--- config.mk ---
export PLATFORM = ihp-sg13g2
export DESIGN_NAME = pc_fetch_gen
export DESIGN_NICKNAME = d
export VERILOG_FILES = /design/src/rtl/pc_fetch_gen.sv
export SDC_FILE = /design/constraint.sdc
export NUM_CORES = 1
export LEC_CHECK = 0
export BUFFER_PORTS_ARGS = -buffer_cell sg13g2_buf_2
export CAP_MARGIN = 20
export CORE_MARGIN = 17
export CORE_UTILIZATION = 52
export CTS_CLUSTER_SIZE = 4
export DETAILED_ROUTE_END_ITERATION = 16
export PLACE_DENSITY = 0.77
export SLEW_MARGIN = 20
export SYNTH_ARGS = -nofsm -noshare
export SYNTH_HDL_FRONTEND = slang
export SYNTH_SLANG_ARGS = --single-unit
--- constraint.sdc ---
create_clock -name clk -period 1.3 [get_ports clk]
set_input_delay 0.065 -clock clk [delete_from_list [all_inputs] [get_ports clk]]
set_output_delay 0.065 -clock clk [all_outputs]
set_load 0.03 [all_outputs]
--- src/rtl/pc_fetch_gen.sv ---
`default_nettype none
// ============================================================================
// Module   : pc_fetch_gen
// Purpose  : PC generator and instruction-fetch front end. Issues sequential
//            fetch requests, pairs in-order memory responses with their PCs,
//            buffers results for decode and discards in-flight work on flush.
// Revision : 1.0 - initial release
// ============================================================================
module pc_fetch_gen #(
  parameter int                ADDR_W     = 32,
  parameter logic [ADDR_W-1:0] RESET_PC   = 'h8000_0000,
  parameter int                MAX_OUTST  = 2,
  parameter int                OBUF_DEPTH = 2
) (
  input  logic              clk,
  input  logic              rst,
  input  logic              flush_to_pipeline,
  input  logic [ADDR_W-1:0] flush_pc_to_pipeline,
  output logic              ifu_req_valid,
  output logic [ADDR_W-1:0] ifu_req_addr,
  input  logic              ifu_req_ready,
  input  logic              ifu_rsp_valid,
  input  logic [31:0]       ifu_rsp_data,
  input  logic              ifu_rsp_err,
  output logic              if_valid,
  output logic [ADDR_W-1:0] if_pc,
  output logic [31:0]       if_instr,
  output logic              if_err,
  input  logic              if_ready
);

  localparam logic [1:0] ST_IDLE = 2'd0;
  localparam logic [1:0] ST_RUN  = 2'd1;
  localparam logic [1:0] ST_HALT = 2'd2;

  localparam int IQ_AW = (MAX_OUTST  > 1) ? $clog2(MAX_OUTST)  : 1;
  localparam int OB_AW = (OBUF_DEPTH > 1) ? $clog2(OBUF_DEPTH) : 1;
  // One shared counter width, wide enough to hold live_cnt + ob_cnt without wrap
  localparam int CNT_W = $clog2(MAX_OUTST + OBUF_DEPTH + 1) + 1;

  localparam logic [IQ_AW-1:0] IQ_LAST = IQ_AW'(MAX_OUTST - 1);
  localparam logic [OB_AW-1:0] OB_LAST = OB_AW'(OBUF_DEPTH - 1);
  localparam logic [CNT_W-1:0] IQ_CAP  = CNT_W'(MAX_OUTST);
  localparam logic [CNT_W-1:0] OB_CAP  = CNT_W'(OBUF_DEPTH);
  localparam logic [ADDR_W-1:0] ALIGN_MASK = ~ADDR_W'(3);
  localparam logic [ADDR_W-1:0] PC_STEP    = ADDR_W'(4);

  logic [1:0]           state;
  logic [ADDR_W-1:0]    pc_r;

  // In-flight request queue: PC of each accepted request plus a kill flag
  logic [ADDR_W-1:0]    iq_pc [MAX_OUTST];
  logic [MAX_OUTST-1:0] iq_kill;
  logic [IQ_AW-1:0]     iq_head;
  logic [IQ_AW-1:0]     iq_tail;
  logic [CNT_W-1:0]     iq_cnt;
  // Entries in the in-flight queue that are not killed; they reserve buffer space
  logic [CNT_W-1:0]     live_cnt;

  // Output buffer toward decode
  logic [ADDR_W-1:0]    ob_pc   [OBUF_DEPTH];
  logic [31:0]          ob_data [OBUF_DEPTH];
  logic [OBUF_DEPTH-1:0] ob_err;
  logic [OB_AW-1:0]     ob_head;
  logic [OB_AW-1:0]     ob_tail;
  logic [CNT_W-1:0]     ob_cnt;

  logic req_fire;
  logic rsp_take;
  logic rsp_live;
  logic err_live;
  logic ob_pop;

  // A request is only offered when both the in-flight slots and the buffer
  // space for every live response are guaranteed, so responses never stall.
  assign ifu_req_valid = (state == ST_RUN) && !flush_to_pipeline &&
                         (iq_cnt < IQ_CAP) && ((live_cnt + ob_cnt) < OB_CAP);
  assign ifu_req_addr  = pc_r;
  assign req_fire      = ifu_req_valid && ifu_req_ready;

  // Responses with nothing outstanding (or before the first request) are dropped
  assign rsp_take = ifu_rsp_valid && (iq_cnt != '0) && (state != ST_IDLE);
  // A response arriving in the flush cycle belongs to the old stream
  assign rsp_live = rsp_take && !iq_kill[iq_head] && !flush_to_pipeline;
  assign err_live = rsp_live && ifu_rsp_err;

  assign if_valid = (ob_cnt != '0) && !flush_to_pipeline;
  assign ob_pop   = if_valid && if_ready;
  assign if_pc    = if_valid ? ob_pc[ob_head]   : '0;
  assign if_instr = if_valid ? ob_data[ob_head] : '0;
  assign if_err   = if_valid ? ob_err[ob_head]  : 1'b0;

  // Control state: one IDLE cycle after reset, RUN while fetching, HALT after a fault
  always_ff @(posedge clk) begin
    if (rst) begin
      state <= ST_IDLE;
    end else if (flush_to_pipeline) begin
      state <= ST_RUN;
    end else begin
      case (state)
        ST_IDLE: state <= ST_RUN;
        ST_RUN:  if (err_live) state <= ST_HALT;
        ST_HALT: state <= ST_HALT;
        default: state <= ST_IDLE;
      endcase
    end
  end

  // Fetch PC: redirect on flush (word aligned), otherwise advance on each accept
  always_ff @(posedge clk) begin
    if (rst) begin
      pc_r <= RESET_PC;
    end else if (flush_to_pipeline) begin
      pc_r <= flush_pc_to_pipeline & ALIGN_MASK;
    end else if (req_fire) begin
      pc_r <= pc_r + PC_STEP;
    end
  end

  // In-flight queue control; a flush or live fault kills everything still
  // outstanding, including a request accepted in the same cycle
  always_ff @(posedge clk) begin
    if (rst) begin
      iq_head  <= '0;
      iq_tail  <= '0;
      iq_cnt   <= '0;
      live_cnt <= '0;
      iq_kill  <= '0;
    end else begin
      if (req_fire) begin
        iq_kill[iq_tail] <= 1'b0;
        iq_tail          <= (iq_tail == IQ_LAST) ? '0 : iq_tail + 1'b1;
      end
      if (rsp_take) begin
        iq_head <= (iq_head == IQ_LAST) ? '0 : iq_head + 1'b1;
      end
      if (flush_to_pipeline || err_live) begin
        iq_kill <= '1;
      end
      iq_cnt <= iq_cnt + CNT_W'(req_fire) - CNT_W'(rsp_take);
      if (flush_to_pipeline || err_live) begin
        live_cnt <= '0;
      end else begin
        live_cnt <= live_cnt + CNT_W'(req_fire) - CNT_W'(rsp_live);
      end
    end
  end

  // In-flight PC storage (payload only, no reset needed)
  always_ff @(posedge clk) begin
    if (req_fire) begin
      iq_pc[iq_tail] <= pc_r;
    end
  end

  // Output buffer control; cleared by flush, simultaneous push/pop keeps count
  always_ff @(posedge clk) begin
    if (rst || flush_to_pipeline) begin
      ob_head <= '0;
      ob_tail <= '0;
      ob_cnt  <= '0;
    end else begin
      if (rsp_live) begin
        ob_tail <= (ob_tail == OB_LAST) ? '0 : ob_tail + 1'b1;
      end
      if (ob_pop) begin
        ob_head <= (ob_head == OB_LAST) ? '0 : ob_head + 1'b1;
      end
      ob_cnt <= ob_cnt + CNT_W'(rsp_live) - CNT_W'(ob_pop);
    end
  end

  // Output buffer payload: pair the response with the PC at the queue head
  always_ff @(posedge clk) begin
    if (rsp_live) begin
      ob_pc[ob_tail]   <= iq_pc[iq_head];
      ob_data[ob_tail] <= ifu_rsp_data;
      ob_err[ob_tail]  <= ifu_rsp_err;
    end
  end

  a_ob_no_overflow: assert property (@(posedge clk) disable iff (rst)
    !(rsp_live && !ob_pop && (ob_cnt == OB_CAP)));
  a_iq_no_overflow: assert property (@(posedge clk) disable iff (rst)
    !(req_fire && !rsp_take && (iq_cnt == IQ_CAP)));

endmodule
`default_nettype wire

Word level (Yosys, flattened, before mapping)
Memories as Yosys holds them, arrays and structs flattened. A register that Yosys moved wholly into a read port is not among the register bits.
Cells that the tools add are included.
Storage, ports and cells
  logic and storage cells: 100
  flip-flop bits (word level): 54
  input port bits: 71
  output and inout bits: 99
  memory bits (writable): 192
  memories: 3
Operators by class
  reductions and logical operators: 25
  eq/ne operators: 4
  $lt $le $gt $ge: 8
  add/subtract/negate cells: 12
  mux-type cells: 33
  bitwise gates (word level): 2
Memories
  iq_pc: words 2, width 32, read ports 1, clocked after Yosys merged registers in 1, write ports 1, line 52  | logic [ADDR_W-1:0] iq_pc [MAX_OUTST];
  ob_data: words 2, width 32, read ports 1, clocked after Yosys merged registers in 1, write ports 1, line 62  | logic [31:0] ob_data [OBUF_DEPTH];
  ob_pc: words 2, width 32, read ports 1, clocked after Yosys merged registers in 1, write ports 1, line 61  | logic [ADDR_W-1:0] ob_pc [OBUF_DEPTH];
Operators by type and width (number)
  two-way mux 32 bit: 4
  adder 32 x 3 -> 32 bit, second input constant: 1
  two-way mux 1 bit: 22
  logical AND 1 bit: 13
  adder 4 x 1 -> 4 bit: 3
  subtractor 4 x 1 -> 4 bit: 3
  less-than comparator 1 x 2 -> 1 bit, second input constant: 4
  less-than comparator 4 x 2 -> 1 bit, second input constant: 2
  nonzero test 4 bit: 2
  two-way mux 2 bit: 3
  one-hot mux 2 bit (3 select lines): 1
  nonzero test 2 bit: 3
  adder 1 bit, second input constant: 4
  adder 4 bit: 1
  OR reduction 2 bit: 2
  inequality test 3 bit, second input constant: 1
  AND 2 bit: 1
  bitwise mux 2 bit: 1
  demux 1 bit (select 1 bit): 2
  equality test 2 x 1 -> 1 bit, second input constant: 1
  equality test 2 bit, second input constant: 1
  greater-or-equal comparator 1 bit, second input constant: 2
  zero test 1 bit: 2
  zero test 2 bit: 1
  3 further kinds: 4

Logic depth before layout (Yosys ltp)
Gate-level depths: netlist of the first run.
  depth after elaboration: 9
  mapped depth: 10
  mapped depth without buffers: 6

Least setup slack after synthesis of the first run
No wires, ideal clock.
  path type: reg-to-reg
  start point: reg pc_r[4], in the netlist ifu_req_addr[4]
  end point: reg pc_r[13], in the netlist ifu_req_addr[13]
  setup time: 0.128 ns
  path slack: -0.086 ns
  arrival time: 1.258 ns
  cell stages (with the launch flop): 10
  required time: 1.172 ns
  clock period less this slack: 1.386 ns
  cells stage by stage: dfrbpq_1 -> buf_2 -> nand4_1 -> buf_2 -> nor2_2 -> buf_2 -> nand4_1 -> nor3_1 -> xnor2_1 -> a21oi_1
On the way
  longest elaborated chain between the ends: 3
RTL lines
  start: declaration: line 49  | logic [ADDR_W-1:0] pc_r;
  start signal: assignment: line 114  | pc_r <= flush_pc_to_pipeline & ALIGN_MASK;
  start signal: assignment: line 116  | pc_r <= pc_r + PC_STEP;
  adder 32 x 3 -> 32 bit: line 116
  two-way mux 32 bit: line 115  | end else if (req_fire) begin
  two-way mux 32 bit: line 113  | end else if (flush_to_pipeline) begin
No other way between the ends. The select of a mux whose other input is x is not followed.
A chain may end at the register's enable or synchronous reset.

Worst setup path after layout of the first run
  start point: reg ob_cnt[3]
  end point: reg pc_r[24], in the netlist ifu_req_addr[24]
On the way
  longest elaborated chain between the ends: 5
RTL lines
  start: declaration: line 66  | logic [CNT_W-1:0] ob_cnt;
  start signal: assignment: line 169  | ob_cnt <= ob_cnt + CNT_W'(rsp_live) - CNT_W'(ob_pop);
  adder 4 bit: line 77  | (iq_cnt < IQ_CAP) && ((live_cnt + ob_cnt) < OB_CAP);
  less-than comparator 4 x 2 -> 1 bit: line 77
  logical AND 1 bit: line 77
  logical AND 1 bit: line 79  | assign req_fire = ifu_req_valid && ifu_req_ready;
  nonzero test 2 bit (no line)
No other way between the ends.

==> flow_metrics.py, run 1 <==
metrics = {
    "floorplan": {
        "num_tap_cells": 0,
        "die_area_um2": 55900,
        "die_y_um": 236,
        "start_util": 0.527,
        "chipWidth_um": 236,
        "pin_count": 170,
        "coreArea_um2": 40500,
        "num_rows": 53,
    },
    "placement": {
        "dp.cells": 1681,
        "gp_congestion": 0.513,
        "portBuffers": 163,
        "hpwl_um": 33100,
    },
    "synthesis": {
        "synth_area_per_cell_um2": 18.0,
        "synthCells": 1186,
        "ys_ff_latch": 238,
        "ys_seq_area_frac": 0.547,
        "netlist_area_um2": 21300,
        "synth_cell_types": 32,
        "yosysWarningCount": 1,
    },
    "timing": {
        "final-max-slew-violation-count": 0,
        "finalClockSkew_ns": 0.0212,
        "tightest_slew_ns": 0.251,
        "worst_hold_slack_ns": 0.0594,
        "fin_crit_sh": 1.14,
        "drv_fanout": 1,
        "setup_viol": 249,
        "achievable-frequency_mhz": 673,
        "setup-tns-final_ns": -18.98,
        "rsz0062_at_grt": "true",
        "period_needed_ns": 1.49,
        "hold_viol": 0,
        "setup_ws_ns": -0.187,
        "relSlewSlack": 0.900,
    },
    "worst_setup_path": {
        "reg2regPathDepth": 10,
        "r2r_end": "ifu_req_addr[24]",
        "crit_path_end_kind": "flop",
        "required_ns": 1.55,
        "reg2reg_slack_ns": -0.19,
        "worstSetupPathType": "flop to flop",
        "path_max_fanout": 8,
        "crit_arrival_ns": 1.73,
        "startpoint_type": "flop",
        "crit_start": "ob_cnt[3]",
        "timing.rr.start": "ob_cnt[3]",
    },
    "cts": {
        "clockRootBuffer": "buf_8",
        "htreeDepth": 4,
        "clock_path_buffers": 3,
        "insertion_delay_ns": 0.40,
        "cts_buffers": 77,
        "cts_sinks": 238,
        "path_clk_slew_ns": 0.02,
        "cts_tree": "done",
    },
    "drt": {
        "wl_per_cell_um": 30.1,
        "vias_per_cell": 5.94,
        "wirelength_um": 57400,
        "drt_pass1_iterations": 5,
        "postRouteAntennaNets": 0,
        "vias": 11400,
        "drt_iter0_drc": 888,
        "drcViolationCount": 0,
    },
    "layout": {
        "regArea_um2": 11700,
        "fin_nets": 1968,
        "multi_input_area_um2": 9120,
        "utilization": 0.846,
        "final_cells": 1910,
        "n_fill_cell": 1156,
        "final_layout_size_suffix_gt1_frac": 0.275,
        "area_growth_pct": 60.7,
        "diodes": 0,
    },
    "min_path": {
        "hp-start": "ifu_req_ready",
        "whs_endpoint": "iq_pc[1][23]",
        "hold_path_depth": 4,
        "hold_class": "input pin to flop",
    },
    "status": {
        "violations": "max-fanout violations, negative setup slack",
        "outcome": "complete, but fails checks",
    },
    "grt": {
        "grt_pass1_wl_um": 79800,
        "grt-ovfl-total": 0,
        "grt_max_degree": 17,
        "gr-usage-all-layers": 0.122,
        "antenna_found_initial": 0,
        "grt_pass1_vias": 11100,
    },
    "pwr": {
        "ir_drop_mv": 18.3,
        "total_power_mw": 26.2,
        "p_leak_nw": 817,
        "p_per_area_nw_per_um2": 766,
    },
    "run": {
        "maxCapViolCount": 0,
    },
}
-- metal layers --
metal   up-vias  routed length, um  track usage
Metal3      520              22300        0.177
Metal5        -                 15            0
Metal4        2               3320      0.00404
Metal1     5462                  -            -
Metal2     5370              31800        0.324
-- where the power goes --
part           total (mW)  internal (mW)  switching (mW)
registers            11.6           11.2           0.390
logic                2.34           1.14            1.19
clock network        12.3           9.05            3.25
total                26.2           21.4            4.83
-- cell usage in the layout (no fill, tap or decap), types with 22 or more instances in the layout --
master / instances
nand2_1: 52
nor2b_1: 98
buf_8: 101
nor2_2: 79
buf_16: 121
buf_1: 152
dlygate4sd3_1: 65
xnor2_1: 22
dfrbpq_1: 223
mux2_1: 124
nor2_1: 56
buf_2: 141
o21ai_1: 62
a21oi_1: 151
tiehi: 238
-- cell type report --
class	count	share of cell area
inverters	20	0.00355
multi-input cells	812	0.266
tie cells	242	0.0513
clock inverters	1	0.000212
flip-flops and latches	238	0.341
clock buffers	91	0.109
repair buffers	506	0.229
-- how the worst max path moves through the flow --
stage / to / cells after the start
detailed placement: ifu_req_addr[19] / 7
global placement: ifu_req_addr[20] / 7
CTS: ifu_req_valid / 7
floorplan: iq_pc[0][12] / 9
global route: ifu_req_addr[24] / 9
finish: ifu_req_addr[24] / 10
-- cells in the mapped netlist --
cell	instances	area (um2)
a221oi_1	2	29.0
nor3_1	18	163
inv_1	20	109
buf_8	2	47.2
buf_4	11	160
a21o_1	5	63.5
or4_1	2	29.0
nand2_2	1	10.9
nor2_2	2	21.8
nor2_1	133	965
xnor2_1	22	319
tielo	1	7.26
and3_1	7	88.9
and2_1	18	163
xor2_1	3	43.5
dfrbpq_1	238	11700
buf_2	45	408
nor2b_1	98	889
mux2_1	127	2300
o21ai_1	62	562
or2_1	5	45.4
a21oi_1	167	1520
a22oi_1	14	152
nor4_2	1	21.8
nand4_1	15	163
nand2b_1	6	54.4
tiehi	1	7.26
nand2_1	58	421
buf_1	56	406
nor4_1	21	229
and4_1	6	87.1
nand3_1	19	172
-- sequential cells by signal, summed over array words and instances, names as in the netlist, named ones only --
name and count:
ob_cnt 4, ifu_req_addr 30, ob_data 64, ob_head 1, iq_tail 1, ob_tail 1
iq_pc 60, iq_cnt 4, state 2, live_cnt 4, ob_err 2, ob_pc 60
iq_head 1, iq_kill 2
-- through the flow --
| stage | setup slack, ns | cell area, um2 |
|---|---|---|
| after floorplan | -0.0195 | 23100 |
| after global placement | -0.0991 | 25800 |
| after detailed placement | -0.133 | 25800 |
| after CTS | -0.191 | 32400 |
| after global routing | -0.226 | 34300 |
| final | -0.187 | 34300 |
-- logic make-up after synthesis --
| family | Yosys count | synth area share |
|---|---|---|
| and+or+nand+nor | 410 | 0.165 |
| muxes | 127 | 0.108 |
| buffers and inverters | 134 | 0.0530 |
| xor gates and xnor gates | 25 | 0.0170 |
| DFF | 238 | 0.547 |
| AOI/OAI and AO/OA | 250 | 0.109 |
| other | 2 | 0.000681 |
-- worst max-delay path: stages, from the launching register on --
cell and delay, ns:
dfrbpq_1 0.19, xnor2_1 0.13, buf_1 0.11, mux2_1 0.16
mux2_2 0.18, nor2_2 0.12, buf_8 0.11, buf_16 0.08
buf_16 0.07, a22oi_1 0.09, a21oi_1 0.12
-- what timing repair did --
action                                  in CTS  in global routing
setup buffers                               25                 50
hold endpoints to repair                   100                  0
hold buffers                                65                  0
endpoints found under the setup margin     262                215
pin swaps                                   76                 45
resized for setup                          232                180
Note: power is estimated with default switching activity, not from simulation.
==> run 2, diff against run 1 <==
- CORE_MARGIN: 17 -> default
- SKIP_CTS_REPAIR_TIMING: default -> 1
==> run 2 against run 1 <==
Net effect:
- the run still ends with max-fanout violations, negative setup slack unresolved
- combinational power grew 3%
- hold slack lost 0.027 ns
- clock power is essentially flat
- worst setup slack lost 0.038 ns
- non-clock buffer count shrank 5
- sequential power is essentially flat
- clock skew shrank 0.011 ns
- routed wire length grew 4.9%
- register-to-register slack is essentially flat
- critical path depth shrank 2
- die area grew 0.85%
- highest routed layer is now Metal4
==> flow_metrics.py, run 2 (synthesis gave the netlist of run 1 again) <==
metrics = {
    "placement": {
        "gp_congestion": 0.523,
        "pre_cts_ws_ns": -0.125,
        "portBuffers": 163,
        "hpwl_um": 33000,
    },
    "cts": {
        "path_clk_slew_ns": 0.02,
        "cts_sinks": 238,
        "htreeDepth": 4,
        "insertion_delay_ns": 0.39,
        "cts_buffers": 77,
        "clock_path_buffers": 3,
        "clockRootBuffer": "buf_8",
        "cts_tree": "done",
    },
    "layout": {
        "layout_common_cells": "tiehi (238), dfrbpq_1 (220), a21oi_1 (141)",
        "final_common_cell": "tiehi",
        "regMostFlops": "ob_data",
        "utilization": 0.856,
        "fin_nets": 1963,
        "n_fill_cell": 1120,
        "area_growth_pct": 62.6,
        "final_layout_size_suffix_gt1_frac": 0.300,
        "largest_reg_flops": 64,
        "diodes": 0,
        "top_regs": "ob_data: 64 flops, iq_pc: 60 flops, ob_pc: 60 flops",
    },
    "drt": {
        "vias": 11400,
        "postRouteAntennaNets": 0,
        "wl_per_cell_um": 31.6,
        "wl_metal4_um": 2940,
        "wl_metal3_um": 23700,
        "drt_pass1_iterations": 4,
        "wirelength_um": 60200,
        "vias_per_cell": 5.99,
        "drcViolationCount": 0,
        "drt-metal2-wl_um": 33600,
        "drt_iter0_drc": 789,
    },
    "floorplan": {
        "pin_count": 170,
        "die_y_um": 237,
        "num_rows": 53,
        "start_util": 0.527,
        "num_tap_cells": 0,
        "coreArea_um2": 40500,
        "chipWidth_um": 237,
        "die_area_um2": 56400,
    },
    "pwr": {
        "combPwrFrac": 0.092,
        "p_leak_nw": 806,
        "netSwitchingPower_mw": 5.00,
        "total_power_mw": 26.4,
        "p_seq_frac": 0.440,
        "p_clk_frac": 0.468,
        "p_per_area_nw_per_um2": 762,
        "switching_share": 0.189,
        "ir_drop_mv": 25.6,
        "intPower_mw": 21.4,
    },
    "timing": {
        "fin_crit_sh": 1.17,
        "achievable-frequency_mhz": 656,
        "finalClockSkew_ns": 0.0100,
        "period_needed_ns": 1.52,
        "tightest_slew_ns": 0.255,
        "drv_fanout": 1,
        "setup_viol": 284,
        "rsz0062_at_grt": "true",
        "hold_viol": 0,
        "relSlewSlack": 0.898,
        "final-max-slew-violation-count": 0,
        "setup_ws_ns": -0.225,
        "setup-tns-final_ns": -27.20,
    },
    "worst_setup_path": {
        "slowest_stage": "dfrbpq_2",
        "cp_top_family": "buffers and inverters",
        "cpPeakStageDelay_ns": 0.22,
        "crit_path_end_kind": "output port",
        "path_buf_inv": 5,
        "worstSetupPathType": "flop to output port",
        "crit_arrival_ns": 1.46,
        "required_ns": 1.24,
        "startpoint_type": "flop",
        "cpMostUsedCell": "buf_8",
        "path_max_fanout": 7,
        "crit_path_cell_trace": "buf_8 > nor4_2 > or2_1 > buf_2 > buf_8 > buf_1 > nor2_2 > buf_8",
    },
    "grt": {
        "grt-ovfl-total": 0,
        "grt_pass1_wl_um": 68200,
        "grt_pass1_vias": 10200,
        "antenna_found_initial": 0,
        "grt_max_degree": 17,
        "gr-usage-all-layers": 0.102,
    },
    "run": {
        "maxCapViolCount": 0,
    },
    "status": {
        "outcome": "complete, but fails checks",
        "violations": "max-fanout violations, negative setup slack",
    },
    "min_path": {
        "hold_class": "input pin to flop",
    },
}
[run 2: cell count changes in the layout (fill, tap and decap cells not counted), moves of 3 or more]
cell      previous run  this run
nor2_1              56        47
a21oi_2             16        26
buf_1              152       133
buf_2              141       138
dfrbpq_2            15        18
a21oi_1            151       141
buf_8              101       119
nor3_1              11         8
nor2_2              79        88
dfrbpq_1           223       220
nor3_2               7        10
[run 2: worst register-to-register path: stages (launching register included)]
cell      delay [ns]
dfrbpq_1        0.19
xnor2_1         0.14
buf_1           0.12
mux2_1          0.16
mux2_2          0.20
buf_4           0.11
buf_8           0.09
nor4_2          0.15
xnor2_1         0.13
a21oi_1         0.08
[run 2: through the flow]
stage               std cells  hold WS (ns)  area, um2
floorplan                1426         0.178      23100
global placement         1683         0.243      25700
detailed placement       1685         0.246      25700
CTS                      1776        -0.170      29400
global route             1904        0.0428      34700
finish                   1904        0.0321      34700
[run 2: area by class of cell]
cell class | count | area (um2) | share of cell area
flip-flops and latches | 238 | 11700 | 0.337
multi-input cells | 812 | 9260 | 0.267
repair buffers | 501 | 8100 | 0.234
clock buffers | 90 | 3720 | 0.107
tie cells | 242 | 1760 | 0.0507
inverters | 20 | 122 | 0.00351
clock inverters | 1 | 7.26 | 0.000209
[run 2: path summary, 6_finish.rpt]
check,cells past startpoint,end,slack (ns),startpoint
min,4,state[0],0.03,flush_to_pipeline
min reg2reg,2,ob_pc[1][26],0.28,ob_pc[1][26]
max,8,if_pc[2],-0.22,ob_cnt[2]
max reg2reg,9,ifu_req_addr[19],-0.19,ob_cnt[3]
[run 2: power groups by stage]
stage	clock (mW)	combinational [mW]	sequential, mW
floorplan	0	1.26	11.5
global placement	0	1.75	11.5
detailed placement	0	1.80	11.6
CTS	12.2	1.84	11.5
global route	12.7	2.62	11.7
finish	12.4	2.42	11.6
[run 2: routing by layer]
metal	vias to the layer above	global-route usage	part of all wire
Metal5	-	0	0
Metal4	0	0.000232	0.049
Metal3	472	0.167	0.39
Metal2	5482	0.249	0.56
Metal1	5447	-	-
==> run 3, diff against run 2 <==
- ABC_AREA: default -> 1
==> run 3 against run 2 <==
Net effect:
- the run still ends with max-fanout violations, negative setup slack unresolved
- routed wire length up 12%
- first-iteration DRC count is 66% higher
- critical path type is now flop to flop
- synthesized cell count increased by 1.8%
- clock skew fell by 0.0028 ns
- hold slack gained 0.042 ns
- largest power group is now registers
- combinational power is 57% higher
- critical endpoint is now ifu_req_addr[29]
- sequential power is 11% higher
- synthesized area shrank 3.9%
- register-to-register slack lost 0.85 ns
==> flow_metrics.py, run 3 <==
metrics = {
    "status": {
        "outcome": "complete, but fails checks",
        "violations": "max-fanout violations, negative setup slack",
    },
    "drt": {
        "vias_per_cell": 6.32,
        "vias": 12700,
        "drt_iter0_drc": 1312,
        "drcViolationCount": 0,
        "postRouteAntennaNets": 0,
        "wirelength_um": 67500,
        "drt_pass1_iterations": 5,
        "wl_per_cell_um": 33.7,
    },
    "floorplan": {
        "coreArea_um2": 39000,
        "num_rows": 52,
        "chipWidth_um": 234,
        "pin_count": 170,
        "die_y_um": 234,
        "die_area_um2": 54500,
        "num_tap_cells": 0,
        "start_util": 0.526,
    },
    "timing": {
        "period_needed_ns": 2.34,
        "final-max-slew-violation-count": 0,
        "rsz0062_at_grt": "true",
        "relSlewSlack": 0.896,
        "hold_viol": 0,
        "setup-tns-final_ns": -74.78,
        "finalClockSkew_ns": 0.00717,
        "setup_viol": 296,
        "drv_fanout": 1,
        "tightest_slew_ns": 0.262,
        "setup_ws_ns": -1.04,
        "achievable-frequency_mhz": 427,
        "fin_crit_sh": 1.80,
        "worst_hold_slack_ns": 0.0736,
    },
    "synthesis": {
        "synth_xor_area_frac": 0.0156,
        "synth_top_area_frac": 0.569,
        "synth_area_per_cell_um2": 17.0,
        "netlist_area_um2": 20500,
        "synth_common_cells": "dfrbpq_1 (238), nand2_1 (234), a21oi_1 (172)",
        "yosys_most_used_dff": "dfrbpq_1",
        "yosysTopAreaCell": "dfrbpq_1",
        "synth_most_common_cell": "dfrbpq_1",
        "synth_cell_types": 28,
        "yosysWarningCount": 1,
        "ys_seq_area_frac": 0.569,
        "ys_ff_latch": 238,
        "synth_compound_area_frac": 0.129,
        "synthCells": 1207,
        "synthSimpleGateAreaFrac": 0.145,
        "muxShareOfSynthArea": 0.0815,
        "synth_area_leaders": "dfrbpq_1 (57%), nand2_1 (8.3%), mux2_1 (8.1%)",
        "synth_comb_area_leader": "simple AND/OR/NAND/NOR gates",
    },
    "layout": {
        "regMostFlops": "ob_data",
        "final_common_cell": "tiehi",
        "diodes": 0,
        "final_area_um2": 34400,
        "fin_nets": 2066,
        "layout_common_cells": "tiehi (238), dfrbpq_1 (227), nand2_1 (187)",
        "area_growth_pct": 68.0,
        "utilization": 0.884,
        "n_fill_cell": 917,
        "final_layout_size_suffix_gt1_frac": 0.290,
        "top_regs": "ob_data: 64 flops, iq_pc: 60 flops, ob_pc: 60 flops",
        "largest_reg_flops": 64,
        "final_cells": 2002,
    },
    "pwr": {
        "p_clk_frac": 0.426,
        "total_power_mw": 29.1,
        "intPower_mw": 22.9,
        "ir_drop_mv": 22.2,
        "p_seq_frac": 0.443,
        "netSwitchingPower_mw": 6.19,
        "p_per_area_nw_per_um2": 845,
        "combPwrFrac": 0.131,
        "switching_share": 0.213,
        "p_leak_nw": 737,
    },
    "cts": {
        "clockRootBuffer": "buf_8",
        "clock_path_buffers": 3,
        "cts_sinks": 238,
        "path_clk_slew_ns": 0.02,
        "insertion_delay_ns": 0.39,
        "cts_tree": "done",
        "htreeDepth": 4,
        "cts_buffers": 77,
    },
    "worst_setup_path": {
        "crit_arrival_ns": 2.60,
        "required_ns": 1.56,
        "path_max_fanout": 3,
        "worstSetupPathType": "flop to flop",
        "crit_path_end_kind": "flop",
        "startpoint_type": "flop",
    },
    "grt": {
        "antenna_found_initial": 0,
        "grt-ovfl-total": 0,
        "grt_pass1_wl_um": 70100,
        "grt_pass1_vias": 10400,
        "grt_max_degree": 17,
        "gr-usage-all-layers": 0.108,
    },
    "placement": {
        "gp_congestion": 0.521,
        "pre_cts_ws_ns": -0.910,
        "hpwl_um": 33100,
        "dp.cells": 1778,
        "portBuffers": 163,
        "placed_area_um2": 25700,
    },
    "run": {
        "maxCapViolCount": 0,
    },
    "min_path": {
        "hold_class": "input pin to flop",
    },
}
run 3: final cells by class:
class                      count  area [um2]  area share
multi-input combinational    784        8340       0.242
inverter                     103         606      0.0176
clock buffer                  85        3680       0.107
clock inverter                 1        7.26    0.000211
sequential                   238       11700       0.339
timing repair buffer         549        8360       0.243
tie                          242        1760      0.0510
run 3: worst paths after layout:
kind                                 startpoint                to  slack [ns]  depth (start not counted)
worst max-delay path            ifu_req_addr[3]  ifu_req_addr[29]       -1.04                         17
worst min-delay path                   if_ready           ob_head        0.07                          5
worst max register to register  ifu_req_addr[3]  ifu_req_addr[29]       -1.04                         17
worst min register to register      iq_pc[0][9]       iq_pc[0][9]        0.29                          2
run 3: logic make-up (layout without fill, tap and decap cells):
logic type | Yosys count | count (layout)
xor gates and xnor gates | 22 | 22
muxes | 92 | 92
DFF | 238 | 238
and+or+nand+nor | 385 | 385
AOI/OAI and AO/OA | 285 | 285
other | 2 | 242
buffers and inverters | 183 | 738
run 3: metal layers:
layer | up-vias | global-route usage | wire length [um]
Metal1 | 5545 | - | -
Metal3 | 952 | 0.154 | 22800
Metal4 | 17 | 0.00287 | 7880
Metal5 | - | 0 | 47
Metal2 | 6148 | 0.291 | 36800
run 3: worst max-delay path: stages, from the launching register on:
cell      delay [ns]
dfrbpq_2        0.18
nand3_1         0.11
nor3_2          0.11
nand4_1         0.13
buf_2           0.12
nor3_2          0.08
nand4_1         0.18
nor3_2          0.12
nand4_1         0.14
buf_2           0.12
nor3_2          0.10
nand4_1         0.17
nor3_2          0.12
buf_2           0.11
nand3_1         0.14
buf_1           0.12
nand3_1         0.07
a21oi_2         0.09
run 3: power groups by stage:
stage	clock [mW]	combinational (mW)	sequential, mW
6_report	12.4	3.81	12.9
5_1_grt	12.7	4.09	13.0
4_1_cts	12.2	2.73	12.7
3_5_place_dp	0	2.65	12.7
3_3_place_gp	0	2.53	12.7
2_1_floorplan	0	1.91	12.6
